==> config.mk <==
export PLATFORM = ihp-sg13g2
export DESIGN_NAME = serial_bus_cmd_scheduler
export DESIGN_NICKNAME = d
export VERILOG_FILES = /design/src/rtl/serial_bus_cmd_scheduler.sv
export SDC_FILE = /design/constraint.sdc
export NUM_CORES = 1
export LEC_CHECK = 0
export ABC_AREA = 1
export BUFFER_PORTS_ARGS = -buffer_cell sg13g2_buf_2
export CAP_MARGIN = 20
export CORE_ASPECT_RATIO = 0.8
export CORE_UTILIZATION = 35
export DETAILED_ROUTE_END_ITERATION = 10
export SLEW_MARGIN = 20
export SYNTH_ARGS = -nofsm -noshare
export SYNTH_HDL_FRONTEND = slang
export SYNTH_SLANG_ARGS = --single-unit
==> constraint.sdc <==
create_clock -name clk -period 3.4 [get_ports clk]
set_input_delay 0.34 -clock clk [delete_from_list [all_inputs] [get_ports clk]]
set_output_delay 0.34 -clock clk [all_outputs]
set_load 0.05 [all_outputs]
==> src/rtl/serial_bus_cmd_scheduler.sv <==
// serial_bus_cmd_scheduler: queues write/read commands and issues them one at a time to the serial bus master
module serial_bus_cmd_scheduler #(
  parameter int SLAVE_LEN = 2,
  parameter int ADDR_LEN  = 12,
  parameter int DATA_LEN  = 8,
  parameter int BURST_LEN = 12,
  parameter int CMD_DEPTH = 4,
  parameter int TIMEOUT   = 4096
) (
  input  logic                               clk,
  input  logic                               reset,
  input  logic                               cmd_valid,
  output logic                               cmd_ready,
  input  logic                               cmd_write,
  input  logic [SLAVE_LEN-1:0]               cmd_slave,
  input  logic [ADDR_LEN-1:0]                cmd_addr,
  input  logic [DATA_LEN-1:0]                cmd_data,
  input  logic [BURST_LEN-1:0]               cmd_burst,
  input  logic                               flush,
  input  logic                               err_clr,
  input  logic                               trans_done,
  input  logic                               new_rx,
  input  logic [DATA_LEN-1:0]                data_in,
  output logic [1:0]                         instruction,
  output logic [SLAVE_LEN-1:0]               slave_select,
  output logic [ADDR_LEN-1:0]                address,
  output logic [DATA_LEN-1:0]                data_out,
  output logic [BURST_LEN-1:0]               burst_num,
  output logic                               rx_valid,
  output logic [DATA_LEN-1:0]                rx_data,
  output logic                               done,
  output logic                               done_err,
  output logic                               err,
  output logic [$clog2(CMD_DEPTH+1)-1:0]     level,
  output logic                               busy
);
  localparam int LW = $clog2(CMD_DEPTH+1);
  localparam int PW = $clog2(CMD_DEPTH);
  localparam int EW = 1 + SLAVE_LEN + ADDR_LEN + DATA_LEN + BURST_LEN;
  localparam int TW = TIMEOUT > 1 ? $clog2(TIMEOUT) : 1;
  typedef enum logic [1:0] {IDLE, WAIT_WR, WAIT_RD} state_t;
  state_t state;
  logic [EW-1:0] mem [CMD_DEPTH];
  logic [PW-1:0] wr_ptr, rd_ptr;
  logic [TW-1:0] timer;
  logic push, pop, timeout;
  logic h_write;
  logic [SLAVE_LEN-1:0] h_slave;
  logic [ADDR_LEN-1:0] h_addr;
  logic [DATA_LEN-1:0] h_data;
  logic [BURST_LEN-1:0] h_burst;
  assign cmd_ready = level != LW'(CMD_DEPTH);
  assign push = cmd_valid && cmd_ready && !flush;
  assign pop = state == IDLE && level != '0 && !flush;
  // trans_done on the last allowed cycle counts as a normal completion
  assign timeout = TIMEOUT != 0 && state != IDLE && timer == TW'(TIMEOUT - 1) && !trans_done;
  assign busy = state != IDLE || level != '0;
  assign {h_write, h_slave, h_addr, h_data, h_burst} = mem[rd_ptr];
  always_ff @(posedge clk)
    if (push) mem[wr_ptr] <= {cmd_write, cmd_slave, cmd_addr, cmd_data, cmd_burst};
  always_ff @(posedge clk or posedge reset) begin
    if (reset) begin
      state <= IDLE;
      wr_ptr <= '0;
      rd_ptr <= '0;
      level <= '0;
      timer <= '0;
      instruction <= 2'b00;
      slave_select <= SLAVE_LEN'(1);
      address <= '0;
      data_out <= '0;
      burst_num <= '0;
      rx_valid <= 1'b0;
      rx_data <= '0;
      done <= 1'b0;
      done_err <= 1'b0;
      err <= 1'b0;
    end else begin
      rx_valid <= 1'b0;
      done <= 1'b0;
      done_err <= 1'b0;
      wr_ptr <= flush ? '0 : push ? wr_ptr + PW'(1) : wr_ptr;
      rd_ptr <= flush ? '0 : pop ? rd_ptr + PW'(1) : rd_ptr;
      level <= flush ? '0 : level + LW'(push) - LW'(pop);
      err <= timeout ? 1'b1 : err_clr ? 1'b0 : err;
      if (state == IDLE) begin
        if (pop) begin
          state <= h_write ? WAIT_WR : WAIT_RD;
          instruction <= h_write ? 2'b10 : 2'b11;
          {slave_select, address, data_out, burst_num} <= {h_slave, h_addr, h_data, h_burst};
          timer <= '0;
        end
      end else begin
        timer <= timer + TW'(1);
        if (state == WAIT_RD && new_rx) begin
          rx_data <= data_in;
          rx_valid <= 1'b1;
        end
        if (trans_done || timeout) begin
          state <= IDLE;
          instruction <= 2'b00;
          done <= 1'b1;
          done_err <= timeout;
        end
      end
    end
  end
endmodule

### After elaboration in Yosys (flattened, before gate mapping)

Memories as Yosys holds them, arrays and structs flattened.
Cells that the tools add are included.

* bitwise gates (word level): 1
* reductions and logical operators: 21
* $add $sub $neg: 5
* eq/ne operators: 4
* mux-type cells: 24

Operator list (count)
* 2-to-1 mux 12 bit: 2
* 2-to-1 mux 2 bit: 10
* adder 12 x 1 -> 12 bit, second input constant: 1
* == test 12 bit, second input constant: 1
* 2-to-1 mux 1 bit: 11
* nonzero test 2 bit: 5
* logical AND 1 bit: 7
* AND reduction 2 bit: 3
* adder 2 x 1 -> 2 bit, second input constant: 2
* adder 3 x 1 -> 3 bit: 1
* 2-to-1 mux 3 bit: 1
* != test 3 bit, second input constant: 1
* nonzero test 3 bit: 1
* subtractor 3 x 1 -> 3 bit: 1
* == test 2 bit, second input constant: 1
* logical NOT 1 bit: 2
* logical NOT 2 bit: 1
* logical OR 1 bit: 2
* != test 2 bit, second input constant: 1
* NOT 1 bit: 1

* input port bits: 50
* bits in writable memories: 140
* flip-flop bits (word level): 69
* memories: 1

Memory list
* mem: depth 4, bits a word 35, rd ports 1, clocked after Yosys merged registers in 0, wr ports 1, line 43 `logic [EW-1:0] mem [CMD_DEPTH];`

### Logic depth before layout (Yosys ltp)

Gate-level depths: netlist of run 1.

* depth after elaboration: 6
* mapped depth: 11

### Least setup slack after synthesis of run 1

No wires, ideal clock.

* path type: register to register
* start point: register level[1]
* end point: register level[2]
* slack: 2.083 ns
* data arrival time: 1.200 ns
* buffers on the path: 0
* clock period less this slack: 1.317 ns
* required time: 3.282 ns
* stages on the path, launching flop included: 12
* cells stage by stage: dfrbpq_1 nor2_2 nand2_2 nand2_1 nand2_1 nand2_1 nand2_1 nor2b_1 nand2_2 nand2_1 nand2_1 nor2b_1

* cells in the longest elaborated chain, start to end: 6

Ends and longest elaborated chain
* start: declaration: line 34 `output logic [$clog2(CMD_DEPTH+1)-1:0] level,`
* start signal: assignment: line 84 `level <= flush ? '0 : level + LW'(push) - LW'(pop);`
* != test 3 bit: line 52 `assign cmd_ready = level != LW'(CMD_DEPTH);`
* net cmd_ready: line 13 `output logic cmd_ready,`
* logical AND 1 bit (2 in a row): line 53 `assign push = cmd_valid && cmd_ready && !flush;`
* adder 3 x 1 -> 3 bit: line 84
* subtractor 3 x 1 -> 3 bit: line 84
* 2-to-1 mux 3 bit: line 84

The timed path passes the listed nets, and every way through them passes these cells.
A chain may end at the register's enable or synchronous reset.

### Final worst setup path of run 1

* start point: register rd_ptr[0]
* end point: register address[1]

* cells in the longest elaborated chain, start to end: 1

Ends and longest elaborated chain
* start: declaration: line 44 `logic [PW-1:0] wr_ptr, rd_ptr;`
* start signal: assignment: line 83 `rd_ptr <= flush ? '0 : pop ? rd_ptr + PW'(1) : rd_ptr;`
* memory (4 x 35 bit)
* end signal: assignment: line 90 `{slave_select, address, data_out, burst_num} <= {h_slave, h_addr, h_data, h_burst};`
* end: declaration: line 26 `output logic [ADDR_LEN-1:0] address,`

Every way passes these cells.

==> results of run 1 <==
==> per-layer routing <==
| metal | routed length, um | vias to the layer above |
|---|---|---|
| Metal5 | 0 | - |
| Metal4 | 357 | 0 |
| Metal3 | 14500 | 53 |
| Metal2 | 14800 | 3037 |
| Metal1 | - | 3809 |
==> report_power, final <==
| group | internal, mW | switching, mW |
|---|---|---|
| sequential | 4.69 | 0.360 |
| clock | 1.30 | 0.703 |
| combinational | 0.788 | 1.33 |
| total | 6.78 | 2.40 |
==> Yosys cell counts <==
cell type  instances
tiehi              1
inv_2              2
nand2_2            6
nand3_1           16
buf_1             24
nor2b_2            1
buf_4              5
nand2_1          159
mux2_1            42
nor3_2             1
xnor2_1            1
a21oi_1           47
buf_8              4
nor2b_1            7
nand2b_1           2
nor3_1             5
dfrbpq_1         208
and2_1             2
a22oi_1            1
o21ai_1          255
a21o_1             1
nor2_2             3
nor2_1            46
buf_2             29
inv_1             93
==> path summary, 6_finish.rpt <==
| kind | start | to | cells past startpoint | slack (ns) |
|---|---|---|---|---|
| hold / removal | trans_done | done_err$_DFF_PP0_ | 2 | 0.17 |
| hold reg to reg | mem[0][0]$_DFFE_PP_ | mem[0][0]$_DFFE_PP_ | 2 | 0.29 |
| setup / recovery | rd_ptr[0]$_DFFE_PP0P_ | address[1]$_DFFE_PP0P_ | 9 | 1.72 |
| setup reg to reg | rd_ptr[0]$_DFFE_PP0P_ | address[1]$_DFFE_PP0P_ | 9 | 1.72 |
| min in group asynchronous | reset | rx_data[7]$_DFFE_PP0P_ | 2 | 0.36 |
| max in group asynchronous | reset | address[5]$_DFFE_PP0P_ | 5 | 2.18 |
==> flip-flops by register name, summed over array words and instances (netlist names), 2 cells and up <==
name and cells:
burst_num 12, mem 140, rd_ptr 2, address 12, level 3, data_out 8
slave_select 2, timer 12, wr_ptr 2, instruction 2, rx_data 8
==> cell families (layout without fill, tap and decap cells) <==
group,count (synthesis),in the layout
simple gates,248,248
compound gates,304,304
other cells,1,140
xor+xnor,1,1
mux,42,42
buf+inv,157,323
flops,208,208
==> critical path, stage by stage (launching register included) <==
cell,delay (ns)
dfrbpq_1,0.24
inv_1,0.14
buf_1,0.21
buf_1,0.19
buf_1,0.19
buf_1,0.20
a21oi_1,0.11
o21ai_1,0.07
o21ai_1,0.08
mux2_1,0.13
==> through the flow <==
stage | total power [mW] | utilization | std cells | cell area, um2
floorplan | 6.60 | - | 1100 | 17800
global placement | 7.18 | 0.399 | 1233 | 18800
detailed placement | 7.23 | 0.399 | 1233 | 18800
CTS | 9.24 | 0.428 | 1266 | 20200
global route | 9.61 | 0.428 | 1266 | 20200
finish | 9.18 | 0.428 | 1266 | 20200
==> final cells by class <==
cell class,count,share of cell area
clock buffers,33,0.0688
multi-input cells,595,0.270
inverters,95,0.0258
tie cells,140,0.0504
flip-flops and latches,208,0.505
repair buffers,195,0.0795
==> metrics.md, run 1 <==
| Metric | Value |
|---|---|
| Status | `complete, no violations` |
| Clk sink count | `208` |
| YS warnings | `1` |
| Area delta synth->final | `20.2%` |
| Synthesized flop and latch total | `208` |
| Min setup slack post-route | `1.72 ns` |
| GRT Overall Usage | `0.0598` |
| Startpoint Class | `flip-flop` |
| Tmin final | `1.68 ns` |
| H-tree Lvls | `2` |
| XOR/XNOR Fraction of Synth Area | `0.000866` |
| Register area share after synthesis | `0.608` |
| Complex-gate fraction of the synthesized area | `0.165` |
| Worst skew pair latency | `0.30 ns` |
| CTS Buf Count | `31` |
| DRT Pass-1 Iters | `4` |
| Die area | `64500 um2` |
| Core region area | `47100 um2` |
| Via count | `6899` |
| Commonest cells after routing, fill and taps aside | `255 x o21ai_1, 208 x dfrbpq_1, 159 x nand2_1` |
| WL final | `29700 um` |
| Register area | `10200 um2` |
| 1st-iter DRT viols | `258` |
| Mean Syn Cell Area | `17.4 um2` |
| Clock Tree Buf Depth | `3` |
| Final nets | `1316` |
| Pleak | `1780 nW` |
| Clock skew | `0.00623 ns` |
| Dpl ws | `1.51 ns` |
| Setup Crit Path Kind | `reg2reg` |
| Slew Limit Headroom | `0.882` |
| Hold Slack | `0.168 ns` |
| Slew @ Worst Pin | `0.295 ns` |
| Most Used Layer, Global Route | `Metal2` |
| Area leader, netlist | `dfrbpq_1` |
| Mean number of vias per cell | `5.45` |
| Top post-synthesis cells by area | `dfrbpq_1 61%, o21ai_1 14%, nand2_1 6.9%, mux2_1 4.5%, inv_1 3.0%` |
| Die X-Extent | `280 um` |
| Initial Util | `0.356` |
| Total grt overflow | `0` |
| Multi-input gate area | `5450 um2` |
| Largest family of logic cells by synthesized area | `compound AO/OA/AOI/OAI gates` |
| Top-Level Pins | `103` |
| Post_cts resized | `0` |
| Initial antenna violation count | `0` |
| CTS tree | `built` |
| Filler cell count | `2887` |
| Post-CTS setup buffer count | `0` |
| Worst min path class | `in2reg` |
| Clock-pin slew on the worst setup and hold paths | `0.03 ns` |
| Input/output buffers | `102` |
| Post-synthesis mux area share | `0.0454` |
| Cell area after synthesis | `16800 um2` |
| Post-route clock period utilization | `0.494` |
| Crit Path Max Fanout | `8` |
| GR Util Metal4 | `0` |
| Synth Instances | `961` |
| Fmax | `595 MHz` |
| Worst EP arrival | `1.86 ns` |
| Share of layout cells above drive strength 1 | `0.118` |
| VDD IR max | `7.13 mV` |
| DRC Markers | `0` |
| Simple-gate area share of the yosys netlist | `0.114` |
| Slew Limit Fails | `0` |
| Die extent in y | `231 um` |
| Vias in the first global route | `7247` |
| Final hold violation count | `0` |
| Hold buffers post-CTS | `0` |
| Yosys cell types | `25` |
| Most common cell after layout, fill and taps aside | `o21ai_1` |
| Setup TNS | `0 ns` |
| RSZ-0062 raised after global routing | `false` |
| GRT Metal2 Usage | `0.132` |
| Clk root buf | `buf_8` |
| ANT cells | `0` |
| Max_cap viols | `0` |
| Drt wl/cell | `23.5 um` |
| Crit. End Element | `flip-flop` |
| Share of Yosys cell area claimed by the top area cell type | `0.608` |
| FP Rows | `51` |
| Routing usage on Metal3 | `0.108` |
| Max-fanout violation count | `0` |
| PD cells | `455 nW/um2` |
| Critical path required time | `3.58 ns` |
| # setup viols final | `0` |
| Post-DP HPWL | `23000 um` |
| Largest net degree at the start of global routing | `9` |
| Num tapcells | `0` |
| First-pass GRT wire length | `46700 um` |
| Antenna-violating nets left | `0` |
| Routability congestion estimate | `0.475` |
No activity file was read; power rests on OpenSTA's default activity.
==> run 2: changes to the inputs <==
clock period = 1.6 ns   (was 3.4 ns; I/O delays follow)
==> run 2 against run 1 <==
Sequential share of layout area is 0.87 points lower; combinational power rose by 120%; worst hold slack worse by 0.11 ns; core utilization up 0.75 points; critical endpoint is now mem[2][8]$_DFFE_PP_; setup slack worse by 1.6 ns; first-iteration DRC count shrank 12%.
==> metrics.md, run 2 (synthesis gave the netlist of run 1 again) <==
| Metric | Value |
|---|---|
| Status | `complete, no violations` |
| Worst skew pair latency | `0.30 ns (about the same)` |
| Clock Tree Buf Depth | `3 (unchanged)` |
| Crit. End Element | `flip-flop` |
| DRC Markers | `0 (unchanged)` |
| Flop2flop setup slack | `0.27 ns (-1.45 ns)` |
| Setup Crit Path Kind | `in2reg` |
| Drt wl/cell | `23.9 um (+1.8%)` |
| 1st-iter DRT viols | `226 (-12%)` |
| Max reg flops | `140 (unchanged)` |
| Num tapcells | `0 (unchanged)` |
| ANT cells | `0 (unchanged)` |
| Total grt overflow | `0 (unchanged)` |
| Power Total | `19.6 mW (+110%)` |
| Filler cell count | `2866 (-0.73%)` |
| R2R cell count | `9 (unchanged)` |
| Routability congestion estimate | `0.473 (-0.48%)` |
| Die extent in y | `231 um (unchanged)` |
| Max_cap viols | `0 (unchanged)` |
| DRT Pass-1 Iters | `4 (unchanged)` |
| Critical path required time | `1.76 ns (-1.82 ns)` |
| Via count | `6931 (+0.46%)` |
| PD cells | `957 nW/um2 (+110%)` |
| Startpoint Class | `primary input` |
| Worst EP arrival | `1.61 ns (-0.25 ns)` |
| Die X-Extent | `280 um (unchanged)` |
| Mean number of vias per cell | `5.36 (-1.6%)` |
| Placed cells | `1257 (+1.9%)` |
| Slew Limit Fails | `0 (unchanged)` |
| Final nets | `1342 (+2.0%)` |
| Post-route clock period utilization | `0.904` |
| Placed standard-cell area | `19100 um2 (+1.7%)` |
| Crit Path Max Fanout | `8 (unchanged)` |
| Slew @ Worst Pin | `0.324 ns (+0.0297 ns)` |
| Vias in the first global route | `7390 (+2.0%)` |
| Biggest register | `mem` |
| VDD IR max | `11.3 mV (+58%)` |
| First-pass GRT wire length | `47900 um (+2.4%)` |
| Most common cell after layout, fill and taps aside | `o21ai_1` |
| Share of layout cells above drive strength 1 | `0.135 (+0.0178)` |
| Worst min path class | `in2reg` |
| Min setup slack post-route | `0.154 ns (-1.57 ns)` |
| Layout Cells excl Fill | `1292 (+2.1%)` |
| Clock skew | `0.00599 ns (-0.000246 ns)` |
| Worst reg2reg endpoint | `mem[2][3]$_DFFE_PP_` |
| Hold Slack | `0.0560 ns (-0.112 ns)` |
| Tmin final | `1.45 ns` |
| Final hold violation count | `0 (unchanged)` |
| CTS tree | `built` |
| Initial Util | `0.356 (unchanged)` |
| WL final | `30800 um (+3.9%)` |
| Fmax | `691 MHz` |
| Register area | `10200 um2 (unchanged)` |
| Core region area | `47100 um2 (unchanged)` |
| Worst setup startpoint | `flush` |
| FP Rows | `51 (unchanged)` |
| # setup viols final | `0 (unchanged)` |
| Clk sink count | `208 (unchanged)` |
| Post-CTS setup buffer count | `0 (unchanged)` |
| Die area | `64500 um2 (unchanged)` |
| Commonest cells after routing, fill and taps aside | `255 x o21ai_1, 208 x dfrbpq_1, 159 x nand2_1` |
| Area delta synth->final | `22.4%` |
| Final core utilization | `0.436 (+0.00751)` |
| Initial antenna violation count | `0 (unchanged)` |
| Multi-input gate area | `5450 um2 (unchanged)` |
| Top-Level Pins | `103 (unchanged)` |
| Reg2Reg Launch Point | `level[1]$_DFF_PP0_` |
| Largest net degree at the start of global routing | `9 (unchanged)` |
| H-tree Lvls | `2 (unchanged)` |
| Slew Limit Headroom | `0.871 (-0.0119)` |
| Input/output buffers | `102 (unchanged)` |
| Crit path capture | `mem[2][8]$_DFFE_PP_` |
| CTS Buf Count | `31 (unchanged)` |
| Max-fanout violation count | `0 (unchanged)` |
| GRT Overall Usage | `0.0613 (+0.00144)` |
| Antenna-violating nets left | `0 (unchanged)` |
| Post-DP HPWL | `23900 um (+4.0%)` |
| Clk root buf | `buf_8` |
| Dpl ws | `0.244 ns (-1.26 ns)` |
| Clock-pin slew on the worst setup and hold paths | `0.03 ns (about the same)` |
| Post_cts resized | `0 (unchanged)` |
| Final Cell Area | `20500 um2 (+1.8%)` |
| RSZ-0062 raised after global routing | `false` |
| Setup TNS | `0 ns (unchanged)` |
| Pleak | `1770 nW (-0.93%)` |
==> run 2: cell count changes in the layout (fill, tap and decap cells not counted), sizes merged <==
cell,change
buf,+24
dlygate4sd3,+2
==> run 2: repair_timing <==
action,in CTS,in global routing
hold buffers,2,0
endpoints found under the hold margin,2,0
endpoints found under the setup margin,0,0
==> run 2: power by group <==
part           internal (mW)  switching [mW]
Sequential              9.97           0.712
Combinational           1.77            2.94
Clock                   2.76            1.48
Total                   14.5            5.13
==> run 2: worst min-delay path by stage <==
stage / start / endpoint / depth (start not counted)
after floorplan: trans_done / done_err$_DFF_PP0_ / 1
after global placement: mem[3][11]$_DFFE_PP_ / mem[3][11]$_DFFE_PP_ / 2
after detailed placement: timer[2]$_DFFE_PP0P_ / timer[2]$_DFFE_PP0P_ / 2
after CTS: data_in[7] / rx_data[7]$_DFFE_PP0P_ / 2
after global routing: data_in[7] / rx_data[7]$_DFFE_PP0P_ / 2
final: data_in[7] / rx_data[7]$_DFFE_PP0P_ / 2
==> run 2: routing by layer <==
layer   global-route usage  routed length [um]  up-vias
Metal1                   -                   -     3848
Metal2               0.137               15700     3028
Metal3               0.110               14700       55
Metal4            0.000392                 435        0
Metal5                   0                   0        -
==> run 2: worst max-delay path, cell delays in order <==
cell and delay (ns):
dlygate4sd3_1 0.37, buf_2 0.09, inv_1 0.11, nand3_1 0.13, inv_1 0.11, nand3_1 0.11, buf_1 0.20, buf_1 0.19
o21ai_1 0.13
==> run 2: layout make-up <==
| type | count | area share |
|---|---|---|
| clock buffers | 33 | 0.0677 |
| inverters | 95 | 0.0254 |
| multi-input cells | 595 | 0.265 |
| flip-flops and latches | 208 | 0.497 |
| tie cells | 140 | 0.0495 |
| repair buffers | 221 | 0.0953 |
==> run 3: changes to the inputs <==
clock period = 1.9 ns   (was 1.6 ns; I/O delays follow)
==> run 3 against run 2 <==
Critical path depth shrank 1; largest cell class unchanged; die area is the same; sequential cell count is the same; combinational power shrank 17%; critical path type is now reg2reg; count of clock-buffer cells in the layout is the same; sequential share of layout area grew 0.48 points; clock skew shrank 0.0015 ns; global-route usage shrank 0.097 points; core utilization shrank 0.42 points.
==> metrics.md, run 3 (synthesis gave the netlist of run 1 again) <==
| Metric | Value |
|---|---|
| Status | `complete, no violations` |
| Pleak | `1780 nW (+0.60%)` |
| Worst skew pair latency | `0.30 ns (about the same)` |
| Final nets | `1335 (-0.52%)` |
| CTS Buf Count | `31 (unchanged)` |
| CP peak stage delay | `0.22 ns (-0.15 ns)` |
| Crit Path Max Fanout | `8 (unchanged)` |
| Clock Tree Buf Depth | `3 (unchanged)` |
| GRT Overall Usage | `0.0603 (-0.000969)` |
| Power Total | `16.5 mW (-16%)` |
| Hold Slack | `0.0226 ns (-0.0334 ns)` |
| Routability congestion estimate | `0.472 (about the same)` |
| Total grt overflow | `0 (unchanged)` |
| Die X-Extent | `280 um (unchanged)` |
| Core region area | `47100 um2 (unchanged)` |
| Clock skew | `0.00445 ns (-0.00154 ns)` |
| Top-Level Pins | `103 (unchanged)` |
| Clk sink count | `208 (unchanged)` |
| Crit. End Element | `flip-flop` |
| Initial antenna violation count | `0 (unchanged)` |
| CTS tree | `built` |
| ANT cells | `0 (unchanged)` |
| Initial Util | `0.356 (unchanged)` |
| Most common cell after layout, fill and taps aside | `o21ai_1` |
| Setup TNS | `0 ns (unchanged)` |
| Tmin final | `1.44 ns` |
| Via count | `6943 (+0.17%)` |
| Die extent in y | `231 um (unchanged)` |
| Post-route clock period utilization | `0.759` |
| Drt wl/cell | `23.4 um (-2.1%)` |
| Startpoint Class | `flip-flop` |
| Final hold violation count | `0 (unchanged)` |
| DRT Pass-1 Iters | `4 (unchanged)` |
| Layout Cells excl Fill | `1285 (-0.54%)` |
| Clk root buf | `buf_8` |
| Max-fanout violation count | `0 (unchanged)` |
| Num tapcells | `0 (unchanged)` |
| CP cell instances | `nor2_2 -> nand2_2 -> nand3_1 -> inv_1 -> nand3_1 -> buf_1 -> buf_1 -> o21ai_1` |
| DRC Markers | `0 (unchanged)` |
| # setup viols final | `0 (unchanged)` |
| Max reg flops | `140 (unchanged)` |
| WL final | `30000 um (-2.7%)` |
| Area delta synth->final | `21.2%` |
| Post-CTS setup buffer count | `0 (unchanged)` |
| Slew Limit Headroom | `0.868 (-0.00270)` |
| Share of layout cells above drive strength 1 | `0.120 (-0.0156)` |
| Placed cells | `1252 (-0.40%)` |
| First-pass GRT wire length | `47600 um (-0.50%)` |
| VDD IR max | `13.7 mV (+22%)` |
| Worst EP arrival | `1.59 ns (-0.02 ns)` |
| Slowest cell on crit path | `dfrbpq_1` |
| Clock-pin slew on the worst setup and hold paths | `0.03 ns (about the same)` |
| Fmax | `694 MHz` |
| Post-DP HPWL | `23300 um (-2.2%)` |
| Worst min path class | `in2reg` |
| PD cells | `810 nW/um2 (-15%)` |
| Slew @ Worst Pin | `0.331 ns (+0.00678 ns)` |
| Setup Crit Path Kind | `reg2reg` |
| 1st-iter DRT viols | `242 (+7.1%)` |
| Post_cts resized | `0 (unchanged)` |
| Biggest register | `mem` |
| Hold buffers post-CTS | `0 (-2)` |
| RSZ-0062 raised after global routing | `false` |
| H-tree Lvls | `2 (unchanged)` |
| Antenna-violating nets left | `0 (unchanged)` |
| Critical path required time | `2.05 ns (+0.29 ns)` |
| Input/output buffers | `102 (unchanged)` |
| Commonest cells after routing, fill and taps aside | `255 x o21ai_1, 208 x dfrbpq_1, 159 x nand2_1` |
| Die area | `64500 um2 (unchanged)` |
| FP Rows | `51 (unchanged)` |
| Max_cap viols | `0 (unchanged)` |
| Largest net degree at the start of global routing | `9 (unchanged)` |
| Mean number of vias per cell | `5.40 (+0.72%)` |
| Slew Limit Fails | `0 (unchanged)` |
| Vias in the first global route | `7502 (+1.5%)` |
==> run 3: cell types whose count changed in the layout (fill, tap and decap cells not counted) <==
cell | previous run | this run
buf_1 | 90 | 106
buf_2 | 119 | 106
buf_4 | 5 | 2
buf_8 | 10 | 5
dlygate4sd3_1 | 2 | 0
==> run 3: final cells by class <==
type                            instances  area, um2
Multi-Input combinational cell        595       5450
Fill cell                            2879      26800
Timing Repair Buffer                  214       1760
Clock buffer                           33       1390
Sequential cell                       208      10200
Tie cell                              140       1020
Inverter                               95        521
==> run 3: path summary, 6_finish.rpt <==
kind | startpoint | slack (ns) | depth (start not counted) | to
max in group asynchronous | reset | 1.17 | 4 | address[5]$_DFFE_PP0P_
hold / removal | trans_done | 0.02 | 2 | done_err$_DFF_PP0_
setup reg to reg | level[1]$_DFF_PP0_ | 0.46 | 8 | mem[3][15]$_DFFE_PP_
hold reg to reg | mem[2][11]$_DFFE_PP_ | 0.28 | 2 | mem[2][11]$_DFFE_PP_
setup / recovery | level[1]$_DFF_PP0_ | 0.46 | 8 | mem[3][15]$_DFFE_PP_
min in group asynchronous | reset | 0.20 | 2 | burst_num[11]$_DFFE_PP0P_
==> run 3: critical path, delay by kind of cell (launching register included) <==
| kind | cells | cell delay, ns |
|---|---|---|
| DFF | 1 | 0.22 |
| and+or+nand+nor | 4 | 0.44 |
| buffers and inverters | 3 | 0.47 |
| AOI/OAI and AO/OA | 1 | 0.15 |
==> run 3: metal layers <==
metal | wire length (um) | vias up | track usage
Metal2 | 15500 | 3059 | 0.135
Metal1 | - | 3844 | -
Metal4 | 236 | 2 | 0
Metal3 | 14300 | 38 | 0.108
Metal5 | 4 | - | 0
==> run 3: power by group <==
| part | internal [mW] | switching [mW] |
|---|---|---|
| clock network | 2.32 | 1.24 |
| registers | 8.40 | 0.620 |
| logic | 1.44 | 2.44 |
| total | 12.2 | 4.30 |
==> run 3: metrics by stage <==
step / utilization / setup slack, ns / instance area, um2
final: 0.431 / 0.458 / 20300
after global routing: 0.431 / 0.318 / 20300
after CTS: 0.431 / 0.440 / 20300
after detailed placement: 0.402 / 0.390 / 18900
after global placement: 0.402 / 0.449 / 18900
after floorplan: - / 0.314 / 17800
